$ cat config.mk
export PLATFORM = ihp-sg13g2
export DESIGN_NAME = multicycle_ctrl
export DESIGN_NICKNAME = d
export VERILOG_FILES = /design/src/rtl/multicycle_ctrl.sv
export SDC_FILE = /design/constraint.sdc
export NUM_CORES = 1
export LEC_CHECK = 0
export BUFFER_PORTS_ARGS = -buffer_cell sg13g2_buf_2
export CAP_MARGIN = 20
export CORE_MARGIN = 22
export CORE_UTILIZATION = 50
export CTS_BUF_LIST = sg13g2_buf_16
export DETAILED_ROUTE_END_ITERATION = 8
export PLACE_DENSITY_LB_ADDON = 0.25
export SKIP_LAST_GASP = 1
export SYNTH_ARGS = -nofsm -noshare
export SYNTH_HDL_FRONTEND = slang
export SYNTH_SLANG_ARGS = --single-unit
$ cat constraint.sdc
create_clock -name clk -period 1.7 [get_ports clk]
set_input_delay 0.34 -clock clk [delete_from_list [all_inputs] [get_ports clk]]
set_output_delay 0.34 -clock clk [all_outputs]
set_load 0.1 [all_outputs]
$ cat src/rtl/multicycle_ctrl.sv
// multicycle_ctrl: multi-cycle MIPS control FSM.
//
// Sequences IF -> ID -> EXE -> MEM -> WB -> INT (PC update) with an EXC
// state for reserved instructions and memory bus errors.
//
// Ports
//   clk, rst           rising-edge clock, synchronous active-high reset
//   op, funct, rs      IR fields used for decode
//   zero               ALU zero flag (beq)
//   irq, im            level interrupt requests and CP0 mask
//   ie, exl            CP0 status bits
//   mem_rdy            memory completes the current request this cycle
//   mem_req/we/byte    memory strobe, write enable, byte access
//   ir_wr, pc_wr, reg_wr, alu_src, cp0_wr, exl_set, exl_clr   datapath strobes
//   npc_sel, reg_dst, mem_to_reg, ext_op, alu_ctr             datapath mux selects
//   exc_code, irq_id   exception cause and serviced interrupt line
//   state              current FSM state (debug)
//
// Memory handshake: a request is outstanding for every cycle mem_req is 1
// and completes on the cycle mem_rdy is 1 (no separate accept phase). If
// mem_rdy has not arrived by the TIMEOUT-th cycle of a request, the access
// is abandoned and a bus-error exception is raised; mem_rdy in that last
// cycle still completes the access.
module multicycle_ctrl #(
    parameter int N_IRQ   = 6,
    parameter int TIMEOUT = 16,
    localparam int IDW    = (N_IRQ > 1) ? $clog2(N_IRQ) : 1
) (
    input  logic             clk,
    input  logic             rst,
    input  logic [5:0]       op,
    input  logic [5:0]       funct,
    input  logic [4:0]       rs,
    input  logic             zero,
    input  logic [N_IRQ-1:0] irq,
    input  logic [N_IRQ-1:0] im,
    input  logic             ie,
    input  logic             exl,
    input  logic             mem_rdy,
    output logic             mem_req,
    output logic             mem_we,
    output logic             mem_byte,
    output logic             ir_wr,
    output logic             pc_wr,
    output logic             reg_wr,
    output logic             alu_src,
    output logic             cp0_wr,
    output logic             exl_set,
    output logic             exl_clr,
    output logic [2:0]       npc_sel,
    output logic [1:0]       reg_dst,
    output logic [1:0]       mem_to_reg,
    output logic [1:0]       ext_op,
    output logic [1:0]       alu_ctr,
    output logic [4:0]       exc_code,
    output logic [IDW-1:0]   irq_id,
    output logic [2:0]       state
);

    localparam int CW = $clog2(TIMEOUT + 1);
    localparam logic [CW-1:0] CNT_LAST = CW'(TIMEOUT - 1);

    typedef enum logic [2:0] {
        S_IF  = 3'd0,
        S_ID  = 3'd1,
        S_EXE = 3'd2,
        S_MEM = 3'd3,
        S_WB  = 3'd4,
        S_INT = 3'd5,
        S_EXC = 3'd6
    } state_e;

    state_e          state_q, state_d;
    logic [CW-1:0]   cnt_q, cnt_d;
    logic [4:0]      exc_q, exc_d;

    // Instruction decode
    logic is_r, is_cop0;
    logic is_addu, is_subu, is_slt, is_jr, is_jalr;
    logic is_addi, is_addiu, is_ori, is_lui, is_lw, is_sw, is_lb, is_sb;
    logic is_beq, is_j, is_jal, is_eret, is_mfc0, is_mtc0;
    logic is_load, is_store, is_valid;

    assign is_r     = (op == 6'h00);
    assign is_cop0  = (op == 6'h10);
    assign is_addu  = is_r && (funct == 6'h21);
    assign is_subu  = is_r && (funct == 6'h23);
    assign is_slt   = is_r && (funct == 6'h2a);
    assign is_jr    = is_r && (funct == 6'h08);
    assign is_jalr  = is_r && (funct == 6'h09);
    assign is_addi  = (op == 6'h08);
    assign is_addiu = (op == 6'h09);
    assign is_ori   = (op == 6'h0d);
    assign is_lui   = (op == 6'h0f);
    assign is_lw    = (op == 6'h23);
    assign is_sw    = (op == 6'h2b);
    assign is_lb    = (op == 6'h20);
    assign is_sb    = (op == 6'h28);
    assign is_beq   = (op == 6'h04);
    assign is_j     = (op == 6'h02);
    assign is_jal   = (op == 6'h03);
    assign is_mfc0  = is_cop0 && (rs == 5'h00);
    assign is_mtc0  = is_cop0 && (rs == 5'h04);
    assign is_eret  = is_cop0 && (rs == 5'h10) && (funct == 6'h18);
    assign is_load  = is_lw || is_lb;
    assign is_store = is_sw || is_sb;
    assign is_valid = is_addu || is_subu || is_slt || is_jr || is_jalr ||
                      is_addi || is_addiu || is_ori || is_lui ||
                      is_load || is_store || is_beq || is_j || is_jal ||
                      is_eret || is_mfc0 || is_mtc0;

    // Interrupt priority: lowest pending index wins
    logic [N_IRQ-1:0] pending;
    logic [IDW-1:0]   low_id;
    logic             irq_take;

    assign pending  = irq & im;
    assign irq_take = ie && !exl && (pending != '0) && !is_eret;

    always_comb begin
        low_id = '0;
        for (int i = N_IRQ - 1; i >= 0; i--) begin
            if (pending[i]) low_id = IDW'(i);
        end
    end

    always_ff @(posedge clk) begin
        if (rst) begin
            state_q <= S_IF;
            cnt_q   <= '0;
            exc_q   <= '0;
        end else begin
            state_q <= state_d;
            cnt_q   <= cnt_d;
            exc_q   <= exc_d;
        end
    end

    always_comb begin
        state_d    = state_q;
        cnt_d      = '0;      // the counter only survives while waiting in IF/MEM
        exc_d      = exc_q;
        mem_req    = 1'b0;
        mem_we     = 1'b0;
        mem_byte   = 1'b0;
        ir_wr      = 1'b0;
        pc_wr      = 1'b0;
        reg_wr     = 1'b0;
        alu_src    = 1'b0;
        cp0_wr     = 1'b0;
        exl_set    = 1'b0;
        exl_clr    = 1'b0;
        npc_sel    = 3'b000;
        reg_dst    = 2'b00;
        mem_to_reg = 2'b00;
        ext_op     = 2'b00;
        alu_ctr    = 2'b00;
        exc_code   = 5'd0;
        irq_id     = '0;

        case (state_q)
            S_IF: begin
                mem_req = 1'b1;
                if (mem_rdy) begin
                    ir_wr   = 1'b1;
                    state_d = S_ID;
                end else if (cnt_q == CNT_LAST) begin
                    state_d = S_EXC;
                    exc_d   = 5'd6;
                end else begin
                    cnt_d = cnt_q + CW'(1);
                end
            end
            S_ID: begin
                if (!is_valid) begin
                    state_d = S_EXC;
                    exc_d   = 5'd10;
                end else if (is_jal || is_jalr) begin
                    reg_wr     = 1'b1;
                    mem_to_reg = 2'b10;
                    reg_dst    = is_jal ? 2'b10 : 2'b01;
                    state_d    = S_INT;
                end else if (is_j || is_jr || is_eret) begin
                    state_d = S_INT;
                end else begin
                    state_d = S_EXE;
                end
            end
            S_EXE: begin
                if (is_subu || is_beq) alu_ctr = 2'b01;
                else if (is_slt)       alu_ctr = 2'b11;
                else if (is_ori)       alu_ctr = 2'b10;
                // lui: extender places imm in the upper half, added to rs ($0)
                if (is_addi || is_addiu || is_load || is_store) begin
                    alu_src = 1'b1;
                    ext_op  = 2'b01;
                end else if (is_ori) begin
                    alu_src = 1'b1;
                end else if (is_lui) begin
                    alu_src = 1'b1;
                    ext_op  = 2'b10;
                end
                if (is_load || is_store) begin
                    state_d = S_MEM;
                end else if (is_beq) begin
                    state_d = S_INT;
                end else if (is_mtc0) begin
                    cp0_wr  = 1'b1;
                    state_d = S_INT;
                end else begin
                    state_d = S_WB;
                end
            end
            S_MEM: begin
                mem_req  = 1'b1;
                mem_we   = is_store;
                mem_byte = is_lb || is_sb;
                if (mem_rdy) begin
                    state_d = is_load ? S_WB : S_INT;
                end else if (cnt_q == CNT_LAST) begin
                    state_d = S_EXC;
                    exc_d   = 5'd7;
                end else begin
                    cnt_d = cnt_q + CW'(1);
                end
            end
            S_WB: begin
                reg_wr     = 1'b1;
                mem_to_reg = is_load ? 2'b01 : (is_mfc0 ? 2'b11 : 2'b00);
                reg_dst    = is_r ? 2'b01 : 2'b00;
                state_d    = S_INT;
            end
            S_INT: begin
                pc_wr   = 1'b1;
                state_d = S_IF;
                if (irq_take) begin
                    npc_sel = 3'b101;
                    exl_set = 1'b1;
                    irq_id  = low_id;
                end else if (is_beq) begin
                    npc_sel = zero ? 3'b001 : 3'b000;
                end else if (is_j || is_jal) begin
                    npc_sel = 3'b010;
                end else if (is_jr || is_jalr) begin
                    npc_sel = 3'b011;
                end else if (is_eret) begin
                    npc_sel = 3'b100;
                    exl_clr = 1'b1;
                end
            end
            S_EXC: begin
                pc_wr    = 1'b1;
                npc_sel  = 3'b101;
                exl_set  = 1'b1;
                exc_code = exc_q;
                state_d  = S_IF;
            end
            default: state_d = S_IF;
        endcase
    end

    assign state = state_q;

endmodule

=== Word-level counts from Yosys, hierarchy flattened ===
Index checks and enable logic that the tools add are counted.
Widths: inputs -> output; s select.

* Flip-flop bits (word level): 13
* Bits in latches: 0
* RAM bits: 0
* ROM bits: 0
* Output and inout bits: 32
* Memories: 0

* $add $sub $neg: 1
* Multiply operators: 0
* Divide/modulo/power cells: 0
* Order comparisons: 0
* Eq/ne operators: 32
* Shift-type cells: 0
* Multiplexer cells: 76
* Bitwise operators: 2
* Reduce and logical (&&, ||, !) cells: 52

{| class="wikitable"
|+ Operators by type and width
! kind !! number
|-
| $mux 3 || 20
|-
| $eq 6x6->1 const B || 7
|-
| $eq 6x4->1 const B || 6
|-
| $mux 2 || 15
|-
| $mux 5 || 6
|-
| $logic_or 1x1->1 || 29
|-
| $mux 1 || 28
|-
| $pmux 3 s5 || 1
|-
| $pmux 5 s3 || 1
|-
| $eq 6x2->1 const B || 2
|-
| $eq 6x5->1 const B || 2
|-
| $logic_and 1x1->1 || 12
|-
| $ne 2x2->1 const B || 5
|-
| $eq 3x3->1 const B || 3
|-
| $pmux 2 s2 || 2
|-
| $and 6x6->6 || 1
|-
| $eq 3x2->1 const B || 2
|-
| $eq 6x3->1 const B || 1
|-
| $logic_not 6->1 || 1
|-
| $pmux 3 s2 || 1
|-
| $reduce_and 6->1 || 1
|-
| $reduce_bool 6->1 || 1
|-
| $add 5x1->5 const B || 1
|-
| $eq 5x3->1 const B || 1
|-
| 11 further kinds || 14
|}

=== Longest topological paths before layout ===
Gate-level depths: netlist of the first run.

* Word-level depth: 20
* Gate-level depth with buffers: 7
* Gate-level depth less buffers: 6

=== Worst setup path before layout of the first run ===
Ideal clock, no wire load.

* Kind: register to output
* Start point: reg state_q[2] (netlist: state[2])
* End point: out reg_dst[0]
* Arrival time: 2.155 ns
* Required time: 1.360 ns
* Setup slack: -0.795 ns
* Stages on the path, launching flop included: 6
* Path buffers: 1
* Cells stage by stage: dfrbpq_1 > buf_1 > inv_1 > nor2_1 > a21oi_1 > nor4_1

* Word-level cells in the longest chain between the ends: 2
* Elaborated cells between the ends (all ways): 3
* Those cells by class: 2 x eq/ne; 1 x mux

{| class="wikitable"
|+ RTL lines
! element !! RTL line !! text
|-
| start: declaration || 73 || <nowiki>state_e state_q, state_d;</nowiki>
|-
| start signal: assignment || 133 || <nowiki>state_q <= state_d;</nowiki>
|-
| $eq 3x3->1 or $eq 3x1->1 (tied branches) || 161 || <nowiki>case (state_q)</nowiki>
|-
| $pmux 2 s2 (*) || 161 ||
|-
| end: declaration || 51 || <nowiki>output logic [1:0] reg_dst,</nowiki>
|}

Every way passes the cells marked *; elsewhere a longest branch is shown, timed or not.

=== Worst setup path in the final report of the first run ===
* Start point: in funct[2]
* End point: out mem_to_reg[1]

* Word-level cells in the longest chain between the ends: 20
* Elaborated cells between the ends (all ways): 32
* Those cells by class: 6 x eq/ne; 3 x mux; 23 x reduce/logical

{| class="wikitable"
|+ RTL lines
! element !! RTL line !! text
|-
| start: declaration || 32 || <nowiki>input logic [5:0] funct,</nowiki>
|-
| $eq 6x6->1, on equally long branches || 86, 87 ||
|-
| $logic_and 1x1->1, on equally long branches || 86, 87 ||
|-
| $logic_or 1x1->1 (5 in a row) || 107 || <nowiki>assign is_valid = is_addu || is_subu || is_slt || is_jr || is_jalr ||</nowiki>
|-
| $logic_or 1x1->1 (4 in a row) || 108 || <nowiki>is_addi || is_addiu || is_ori || is_lui ||</nowiki>
|-
| $logic_or 1x1->1 (5 in a row) || 109 || <nowiki>is_load || is_store || is_beq || is_j || is_jal ||</nowiki>
|-
| $logic_or 1x1->1 (2 in a row) || 110 || <nowiki>is_eret || is_mfc0 || is_mtc0;</nowiki>
|-
| $mux 2 (*) || 175 || <nowiki>if (!is_valid) begin</nowiki>
|-
| $pmux 2 s2 (*) || 161 ||
|-
| end: declaration || 52 || <nowiki>output logic [1:0] mem_to_reg,</nowiki>
|}

Marks and branches as above.

==> results by group, run 1 <==
Setup path
  – CP Cell Sequence: buf_2, or2_1, nor4_2, and2_1, nand3_1, a21o_1, o21ai_1, buf_16
  – Startpoint type of the worst setup path: input port
  – Crit Path Max Fanout: 4
  – Crit path max-delay cell type: a21o_1
  – Setup CP Type: input port to output port
  – Setup crit end kind: output port
  – Critical path required time: 1.36 ns
  – Max incr delay on CP: 0.15 ns
  – Worst EP arrival: 1.33 ns

Routing
  – Post-DRT Antenna Nets: 0
  – Initial DRC count: 166
  – Final wirelength: 7630 um
  – DR pass1 iterations: 4
  – Vias/cell: 6.18
  – Via count: 1842
  – Wire length per cell: 25.6 um
  – Drc violations: 0

Die
  – Placeable Area: 4670 um^2
  – Die width: 113 um
  – Die footprint: 12700 um^2
  – Starting Density: 0.506
  – Tap Count: 0
  – I/O pins: 67
  – Die H: 113 um
  – # rows: 18

Placement
  – I/O Buffers: 65
  – Placed insts: 290
  – DP HPWL: 6200 um
  – Final Wtd Congestion: 0.572

Logic synthesis
  – Syn_area_per_cell: 11.6 um^2
  – Syn Inst Count: 204
  – Synth Register Bits: 12
  – Mux cell area share after synthesis: 0.0161
  – Post-synthesis simple-gate area fraction: 0.444
  – Seq/Total Area, Yosys: 0.249
  – Largest family of logic cells by synthesized area: simple AND/OR/NAND/NOR gates
  – Netlist cell types: 32
  – Syn Std Cell Area: 2360 um^2
  – XOR/XNOR Fraction of Synth Area: 0.0307
  – Area fraction in compound gates after synthesis: 0.181
  – Ys Warns: 1

Outcome
  – Status: finished, final reports clean

Cells and area
  – Commonest non-fill, non-tap cell in the layout: buf_2
  – ANT cells: 0
  – Most frequent cells in the layout: 49 x buf_2, 28 x nor2_1, 19 x buf_16, 19 x buf_1
  – Area Growth Syn to Fin: 69.1%
  – Share of cells above drive strength 1: 0.329
  – Fin nets: 334
  – Multi-input gate area: 1710 um^2
  – Fin cells: 298
  – Layout fillers: 175
  – Storage element area: 593 um^2

CTS
  – Total CTS buffers: 3
  – Root buf cell: buf_16
  – Clock Latency Late Sink: 0.12 ns
  – CTS Buffer Depth: 2
  – CTS tree: done
  – CTS Sinks: 12
  – Clock-pin slew on the worst setup and hold paths: 0.02 ns
  – Hold buffer count at CTS: 0
  – H-tree levels: 1

Power and ir drop
  – Leakage: 90.0 nW
  – Clock power share: 0.191
  – Worst vdd ir: 0.0196 V
  – Switching Fraction: 0.436
  – Switching power: 0.787 mW
  – Sequential power share: 0.287
  – Cell-internal power: 1.02 mW
  – Comb pwr share: 0.522
  – Design Power: 1.81 mW
  – PD cells: 452 nW/um^2

Job
  – Max-Cap Viols: 0

Timing
  – # setup viols final: 0
  – Hold Slack: 0.302 ns
  – Max-slew violations: 0
  – Pins over their fanout limit: 0
  – Worst Skew: 0.00224 ns
  – Fin crit share: 0.982
  – Slew Limit Headroom: 0.823
  – Final min period: 1.67 ns
  – Hold Violations, Final: 0
  – Worst Tran Pin Value: 0.443 ns
  – Unrepaired setup endpoints after global routing: yes
  – Fmax: 599 MHz

Worst hold path
  – Worst Hold Class: register to register

GRT
  – Vias in the first global route: 1706
  – Largest net degree at the start of global routing: 9
  – First-pass GRT wire length: 11500 um
  – GRT Util Overall: 0.0819
  – Initial antenna violation count: 0
  – Grt ovf: 0
sequential cells by signal, summed over array words and instances, names as in the netlist:
signal / count
cnt_q: 5
state: 3
exc_q: 4
layer usage:
metal	part of all wire	routed length [um]	GRT usage
Metal5	0.0018	14	0
Metal4	0.064	486	0.00155
Metal3	0.43	3280	0.121
Metal2	0.50	3850	0.219
cells in the mapped netlist:
library cell   n  share of area
a22oi_1        8          0.037
nand2b_1       6          0.023
or3_2          1         0.0061
mux2_2         1         0.0084
nor4_1         6          0.028
tielo          1         0.0031
a21oi_1       16          0.061
buf_1          5          0.015
a21o_1         5          0.027
buf_2          1         0.0038
nor2b_1       11          0.042
and2_1        11          0.042
dfrbpq_1      12           0.25
nand2_1       16          0.049
buf_8          2          0.020
tiehi          1         0.0031
xor2_1         2          0.012
nor3_1         7          0.027
nor2_1        32          0.098
or4_1          1         0.0061
nand4_1        5          0.023
a221oi_1       1         0.0061
nand3_1        8          0.031
nand3b_1       2          0.011
nor4_2         1         0.0092
inv_1         15          0.035
and4_1         3          0.018
xnor2_1        3          0.018
mux2_1         1         0.0077
o21ai_1       13          0.050
and3_1         2          0.011
or2_1          5          0.019
critical path, delay by kind of cell:
| kind | cells | cell delay, ns |
|---|---|---|
| buf+inv | 2 | 0.22 |
| simple gates | 4 | 0.51 |
| compound gates | 2 | 0.25 |
path summary, 6_finish.rpt:
| check | from | to | slack (ns) | cells after the start |
|---|---|---|---|---|
| worst min-delay path | cnt_q[4] | cnt_q[4] | 0.30 | 2 |
| worst max-delay path | funct[2] | mem_to_reg[1] | 0.03 | 8 |
| worst max register to register | cnt_q[0] | state[0] | 0.35 | 5 |
| worst min register to register | cnt_q[4] | cnt_q[4] | 0.30 | 2 |
power groups by stage:
stage	Combinational, mW	Clock [mW]	Sequential [mW]
2_1_floorplan	0.563	0	0.606
3_3_place_gp	0.904	0	0.514
3_5_place_dp	0.923	0	0.517
4_1_cts	0.933	0.347	0.516
5_1_grt	0.988	0.357	0.522
6_report	0.943	0.345	0.518
per-stage QoR:
stage                     setup WS, ns  utilization  TNS, ns  area [um^2]
after floorplan                 -0.296            -    -1.11         2610
after global placement          0.0387        0.811        0         3790
after detailed placement       -0.0108        0.811  -0.0108         3790
after CTS                      0.00946        0.844        0         3940
after global routing           -0.0273        0.856  -0.0468         4000
final                           0.0310        0.856        0         4000
cells by family (layout without fill, tap and decap cells):
| family | Yosys count | count (layout) |
|---|---|---|
| compound gates | 43 | 43 |
| mux | 2 | 2 |
| flops | 12 | 12 |
| xor+xnor | 5 | 5 |
| buf+inv | 23 | 106 |
| other cells | 2 | 13 |
| simple gates | 117 | 117 |
repair_timing:
action / 4_1_cts / 5_1_grt
pin swaps: 0 / 5
gates cloned: 0 / 0
endpoints found under the setup margin: 1 / 9
setup buffers: 0 / 4
gates resized for setup: 1 / 5
layout make-up:
cell class,count,share of cell area
inverter,15,0.0204
timing repair buffer,87,0.345
clock inverter,1,0.00136
clock buffer,3,0.0340
tie,13,0.0236
multi-input combinational,167,0.427
sequential,12,0.148
Power figures use the tool's default switching activity.
==> run 2: changes to the inputs <==
--- a/config.mk
+++ b/config.mk
@@ -12,6 +12,7 @@
 export CTS_BUF_LIST = sg13g2_buf_16
 export DETAILED_ROUTE_END_ITERATION = 8
 export PLACE_DENSITY_LB_ADDON = 0.25
+export SETUP_SLACK_MARGIN = 0.5
 export SKIP_LAST_GASP = 1
 export SYNTH_ARGS = -nofsm -noshare
 export SYNTH_HDL_FRONTEND = slang
==> results by group, run 2 <==
Outcome
  – Status: stopped before the end
  – Fail Step: clock tree synthesis (4_1_cts)
  – Err: [ERROR DPL-0038] Utilization greater than 100%, impossible to legalize

CTS
  – CTS Sinks: 12
  – Cts repair resizes: 84
  – Setup Buffers After CTS: 17
  – Total CTS buffers: 3
  – Hold buffer count at CTS: 0
  – H-tree levels: 1
  – CTS Buffer Depth: 2
  – Root buf cell: buf_16

Logic synthesis
  – Syn Inst Count: 204
  – Syn Std Cell Area: 2360 um^2
  – Top post-synthesis cells by area: dfrbpq_1 25%, nor2_1 9.8%, a21oi_1 6.1%
  – Netlist cell types: 32
  – Synth Register Bits: 12
  – Top cell type's share of synthesized area: 0.249
  – Most frequent cell after synthesis: nor2_1
  – Synth cell count leaders: 32 x nor2_1, 16 x a21oi_1, 16 x nand2_1
  – Ys Warns: 1
  – Seq/Total Area, Yosys: 0.249
  – Most used DFF post-synth: dfrbpq_1
  – Syn_area_per_cell: 11.6 um^2
  – Synth area leader: dfrbpq_1

Placement
  – DP HPWL: 6460 um
  – I/O Buffers: 65
  – Final Wtd Congestion: 0.535
  – DP Worst Slack: -0.0125 ns
  – DP Area: 3850 um^2

Die
  – Die width: 113 um
  – Die H: 113 um
  – Starting Density: 0.506
  – I/O pins: 67
  – # rows: 18
run 2: cell counts after synthesis:
Identical to the previous run, type by type.
run 2: logic make-up after synthesis:
family,after synthesis,share of synthesized area
AO/OA/AOI/OAI,43,0.181
XOR/XNOR,5,0.0307
buffers and inverters,23,0.0737
flip-flops,12,0.249
multiplexers,2,0.0161
other,2,0.00614
AND/OR/NAND/NOR,117,0.444
run 2: stage by stage:
stage / setup TNS (ns) / hold slack [ns] / std cells / utilization
after floorplan: -0.979 / 0.265 / 215 / -
after global placement: 0 / 0.281 / 300 / 0.824
after detailed placement: -0.0125 / 0.283 / 300 / 0.824
==> run 3: changes to the inputs <==
--- a/config.mk
+++ b/config.mk
@@ -7,12 +7,10 @@
 export LEC_CHECK = 0
 export BUFFER_PORTS_ARGS = -buffer_cell sg13g2_buf_2
 export CAP_MARGIN = 20
-export CORE_MARGIN = 22
-export CORE_UTILIZATION = 50
-export CTS_BUF_LIST = sg13g2_buf_16
+export CORE_AREA = 22 22 113 116
 export DETAILED_ROUTE_END_ITERATION = 8
-export PLACE_DENSITY_LB_ADDON = 0.25
-export SETUP_SLACK_MARGIN = 0.5
+export DIE_AREA = 0 0 135 138
+export PLACE_DENSITY_LB_ADDON = 0.15
 export SKIP_LAST_GASP = 1
 export SYNTH_ARGS = -nofsm -noshare
 export SYNTH_HDL_FRONTEND = slang
==> results by group, run 3 (synthesis gave the netlist of run 1 again) <==
Power and ir drop
  – Switching power: 0.735 mW
  – Sequential power share: 0.325
  – Worst vdd ir: 0.00456 V
  – Switching Fraction: 0.466
  – PD cells: 383 nW/um^2
  – Design Power: 1.58 mW
  – Leakage: 290 nW
  – Clock power share: 0.082
  – Comb pwr share: 0.593
  – Cell-internal power: 0.842 mW

Timing
  – Final worst slack: 0.0203 ns
  – # setup viols final: 0
  – Worst Tran Pin Value: 0.411 ns
  – Hold Violations, Final: 0
  – Fmax: 595 MHz
  – Slew Limit Headroom: 0.836
  – Final min period: 1.68 ns
  – Fin crit share: 0.988
  – Unrepaired setup endpoints after global routing: yes
  – Worst Skew: 0.000541 ns
  – Pins over their fanout limit: 0
  – Hold Slack: 0.282 ns
  – Max-slew violations: 0

Cells and area
  – Multi-input gate area: 1730 um^2
  – Largest Register: cnt_q
  – Storage element area: 593 um^2
  – Most frequent cells in the layout: 47 x buf_2, 34 x buf_1, 26 x nor2_1
  – Layout fillers: 521
  – Post-Layout Inst Area: 4120 um^2
  – Fin nets: 348
  – Area Growth Syn to Fin: 74.3%
  – ANT cells: 0
  – Max reg flops: 5
  – Share of cells above drive strength 1: 0.327
  – Commonest non-fill, non-tap cell in the layout: buf_2
  – Util after Layout: 0.501

CTS
  – H-tree levels: 1
  – Root buf cell: buf_4
  – Clock Latency Late Sink: 0.17 ns
  – CTS tree: done
  – Clock-pin slew on the worst setup and hold paths: 0.04 ns
  – CTS Buffer Depth: 2
  – Hold buffer count at CTS: 0
  – Total CTS buffers: 3
  – CTS Sinks: 12

Job
  – Max-Cap Viols: 0

Routing
  – Vias/cell: 5.25
  – DR pass1 iterations: 4
  – Post-DRT Antenna Nets: 0
  – Wire length per cell: 23.1 um
  – Highest Signal Layer: Metal4
  – Initial DRC count: 54
  – Drc violations: 0
  – DRT Metal2 WL: 3890 um
  – Metal4 wire len: 26 um
  – Metal3 routed WL: 3280 um
  – Via count: 1638
  – Final wirelength: 7200 um

GRT
  – Initial antenna violation count: 0
  – Vias in the first global route: 1731
  – GRT Util Overall: 0.0521
  – First-pass GRT wire length: 11100 um
  – Grt ovf: 0
  – Largest net degree at the start of global routing: 9

Setup path
  – Startpoint type of the worst setup path: input port
  – CP delay by family, top: simple AND/OR/NAND/NOR gates
  – Worst EP arrival: 1.34 ns
  – Cell mode on critical path: buf_16
  – Setup crit end kind: output port
  – CP Cell Sequence: buf_16, nor4_2, nand2_1, or4_1, nand4_1, buf_1, nand2_2, a21o_2, buf_16
  – Crit path max-delay cell type: or4_1
  – Max incr delay on CP: 0.24 ns
  – Critical path required time: 1.36 ns
  – Setup CP Type: input port to output port
  – CP bufs+invs: 3
  – Crit Path Max Fanout: 3

Placement
  – DP Worst Slack: -0.000588 ns
  – I/O Buffers: 65
  – DP HPWL: 6300 um
  – Final Wtd Congestion: 0.546
  – DP Area: 3930 um^2

Outcome
  – Status: finished, final reports clean

Die
  – Starting Density: 0.287
  – I/O pins: 67
  – Die H: 138 um
  – Die width: 135 um
  – Tap Count: 0
  – # rows: 24
  – Die footprint: 18600 um^2
  – Placeable Area: 8230 um^2

Worst hold path
  – Worst Hold Class: register to register
run 3: routing by layer:
metal	up-vias	GRT usage
Metal1	913	-
Metal2	713	0.128
Metal3	12	0.0854
Metal4	0	0
Metal5	-	0
run 3: final cells by class:
| cell class | instances | share of cell area |
|---|---|---|
| multi-input cells | 167 | 0.419 |
| tie cells | 13 | 0.0229 |
| clock buffers | 4 | 0.0123 |
| repair buffers | 101 | 0.382 |
| inverters | 15 | 0.0198 |
| flip-flops and latches | 12 | 0.144 |
run 3: worst reg2reg max path, stage delays in order, from the launching register on:
cell,delay (ns)
dfrbpq_1,0.23
nand4_1,0.18
nor3_1,0.37
nor2_1,0.10
a221oi_1,0.17
o21ai_1,0.09
run 3: timing repair:
action / CTS / global route
endpoints found under the setup margin: 1 / 14
setup buffers: 1 / 2
resized for setup: 2 / 12
pin swaps: 3 / 8
run 3: final timing paths:
path	from	end	slack (ns)	cells past startpoint
max	op[5]	npc_sel[0]	0.02	9
min	cnt_q[4]	cnt_q[4]	0.28	2
max reg2reg	cnt_q[0]	state[0]	0.44	5
min reg2reg	cnt_q[4]	cnt_q[4]	0.28	2
run 3: power by group through the flow:
stage | Sequential (mW) | Combinational (mW) | Clock (mW)
2_1_floorplan | 0.606 | 0.563 | 0
3_3_place_gp | 0.519 | 0.924 | 0
3_5_place_dp | 0.519 | 0.927 | 0
4_1_cts | 0.513 | 0.932 | 0.133
5_1_grt | 0.520 | 0.998 | 0.142
6_report | 0.513 | 0.935 | 0.129
run 3: through the flow:
stage / setup TNS, ns / std cells
2_1_floorplan: -1.11 / 215
3_3_place_gp: 0 / 306
3_5_place_dp: -0.000588 / 306
4_1_cts: 0 / 311
5_1_grt: -0.368 / 312
6_report: 0 / 312
==> run 4: changes to the inputs <==
--- a/config.mk
+++ b/config.mk
@@ -10,8 +10,9 @@
 export CORE_AREA = 22 22 113 116
 export DETAILED_ROUTE_END_ITERATION = 8
 export DIE_AREA = 0 0 135 138
-export PLACE_DENSITY_LB_ADDON = 0.15
+export PLACE_DENSITY = 0.52
 export SKIP_LAST_GASP = 1
+export SLEW_MARGIN = 20
 export SYNTH_ARGS = -nofsm -noshare
 export SYNTH_HDL_FRONTEND = slang
 export SYNTH_SLANG_ARGS = --single-unit
==> constraint.sdc (replaced) <==
create_clock -name clk -period 1.8 [get_ports clk]
set_input_delay 0.36 -clock clk [delete_from_list [all_inputs] [get_ports clk]]
set_output_delay 0.36 -clock clk [all_outputs]
set_load 0.1 [all_outputs]
==> results by group, run 4 (synthesis gave the netlist of run 1 again) <==
Routing
  – DR pass1 iterations: 4
  – Final wirelength: 6890 um
  – Post-DRT Antenna Nets: 0
  – Wire length per cell: 23.5 um
  – Drc violations: 0
  – Initial DRC count: 83
  – Vias/cell: 5.46
  – Via count: 1601

Setup path
  – Worst reg2reg path endpoint: state[0]
  – Crit path max-delay cell type: and2_1
  – Setup CP Type: input port to output port
  – CP bufs+invs: 2
  – Setup crit end kind: output port
  – Cell depth of the worst flop-to-flop path: 5
  – CP Cell Sequence: buf_2, or2_1, nor4_1, and2_1, nand3_1, a21o_1, o21ai_1, buf_16
  – CP delay by family, top: simple AND/OR/NAND/NOR gates
  – Startpoint type of the worst setup path: input port
  – Max incr delay on CP: 0.17 ns
  – Crit Path Max Fanout: 4
  – Critical path required time: 1.44 ns
  – Worst EP arrival: 1.37 ns
  – Worst R2R Setup Slack: 0.56 ns
  – Worst r2r src: cnt_q[0]

Power and ir drop
  – Clock power share: 0.084
  – Switching Fraction: 0.472
  – Design Power: 1.47 mW
  – Worst vdd ir: 0.00551 V
  – PD cells: 396 nW/um^2
  – Comb pwr share: 0.585
  – Leakage: 309 nW
  – Sequential power share: 0.331
  – Cell-internal power: 0.774 mW
  – Switching power: 0.692 mW

Placement
  – DP Area: 3640 um^2
  – Final Wtd Congestion: 0.566
  – Placed insts: 289
  – DP HPWL: 6070 um
  – I/O Buffers: 65
  – DP Worst Slack: 0.0626 ns

GRT
  – Initial antenna violation count: 0
  – Grt ovf: 0
  – First-pass GRT wire length: 10600 um
  – GRT Util Overall: 0.0501
  – Vias in the first global route: 1704
  – Largest net degree at the start of global routing: 9

CTS
  – Clock Latency Late Sink: 0.17 ns
  – Hold buffer count at CTS: 0
  – CTS Buffer Depth: 2
  – H-tree levels: 1
  – Root buf cell: buf_4
  – CTS Sinks: 12
  – Clock-pin slew on the worst setup and hold paths: 0.04 ns
  – Cts repair resizes: 0
  – Total CTS buffers: 3
  – CTS tree: done
  – Setup Buffers After CTS: 0

Cells and area
  – Area Growth Syn to Fin: 56.5%
  – Fin cells: 293
  – Largest Register: cnt_q
  – Most frequent cells in the layout: 52 x buf_2, 29 x nor2_1, 16 x nand2_1, 16 x buf_1, 15 x inv_1
  – Fin nets: 329
  – Commonest non-fill, non-tap cell in the layout: buf_2
  – ANT cells: 0
  – Max reg flops: 5
  – Post-Layout Inst Area: 3700 um^2
  – Share of cells above drive strength 1: 0.314

Worst hold path
  – Hold Path Cell Cnt: 2
  – Worst Hold Class: register to register
  – Hold Path Origin: cnt_q[4]
  – WHS Endpoint: cnt_q[4]

Timing
  – Unrepaired setup endpoints after global routing: yes
  – Setup TNS: 0 ns
  – Pins over their fanout limit: 0
  – Fmax: 578 MHz
  – Worst Tran Pin Value: 0.388 ns
  – Max-slew violations: 0
  – Hold Violations, Final: 0
  – Slew Limit Headroom: 0.845
  – Worst Skew: 0.000930 ns
  – Final worst slack: 0.0707 ns
  – Fin crit share: 0.961
  – Final min period: 1.73 ns
  – # setup viols final: 0

Job
  – Max-Cap Viols: 0

Die
  – Tap Count: 0
  – Die H: 138 um
  – # rows: 24
  – I/O pins: 67
  – Placeable Area: 8230 um^2
  – Die width: 135 um
  – Die footprint: 18600 um^2
  – Starting Density: 0.287

Outcome
  – Status: finished, final reports clean
## run 4: cell types whose count changed in the layout (fill, tap and decap cells not counted), sizes merged
cell / change
buf: -19
## run 4: power by group through the flow
stage / combinational, mW / clock, mW / sequential [mW]
after floorplan: 0.525 / 0 / 0.571
after global placement: 0.858 / 0 / 0.491
after detailed placement: 0.858 / 0 / 0.491
after CTS: 0.861 / 0.128 / 0.486
after global routing: 0.915 / 0.135 / 0.493
final: 0.858 / 0.123 / 0.486
## run 4: worst max path at each step
stage | start | to | slack, ns | depth (start not counted)
after floorplan | op[1] | npc_sel[2] | -0.24 | 6
after global placement | op[3] | npc_sel[0] | 0.08 | 9
after detailed placement | op[3] | npc_sel[2] | 0.06 | 8
after CTS | op[3] | npc_sel[2] | 0.06 | 8
after global routing | funct[2] | mem_to_reg[1] | -0.03 | 8
final | funct[2] | mem_to_reg[1] | 0.07 | 8
## run 4: cell type report
class / instances / area, um^2
Clock buffer: 4 / 50.8
Fill cell: 529 / 4530
Inverter: 15 / 81.6
Multi-Input combinational cell: 167 / 1680
Sequential cell: 12 / 593
Tie cell: 13 / 94.3
Timing Repair Buffer: 82 / 1200
## run 4: metrics by stage
step	hold WS, ns	utilization
2_1_floorplan	0.260	-
3_3_place_gp	0.269	0.442
3_5_place_dp	0.274	0.442
4_1_cts	0.286	0.449
5_1_grt	0.310	0.450
6_report	0.285	0.450
## run 4: metal layers
layer	wire, um	global-route usage	up-vias
Metal1	-	-	873
Metal2	3470	0.119	718
Metal3	3370	0.0848	10
Metal4	44	0	0
Metal5	0	0	-
## run 4: worst reg2reg max path: cells and delay by family, from the launching register on
family	cells	stage delay, ns
and+or+nand+nor	3	0.63
DFF	1	0.24
AOI/OAI and AO/OA	2	0.26
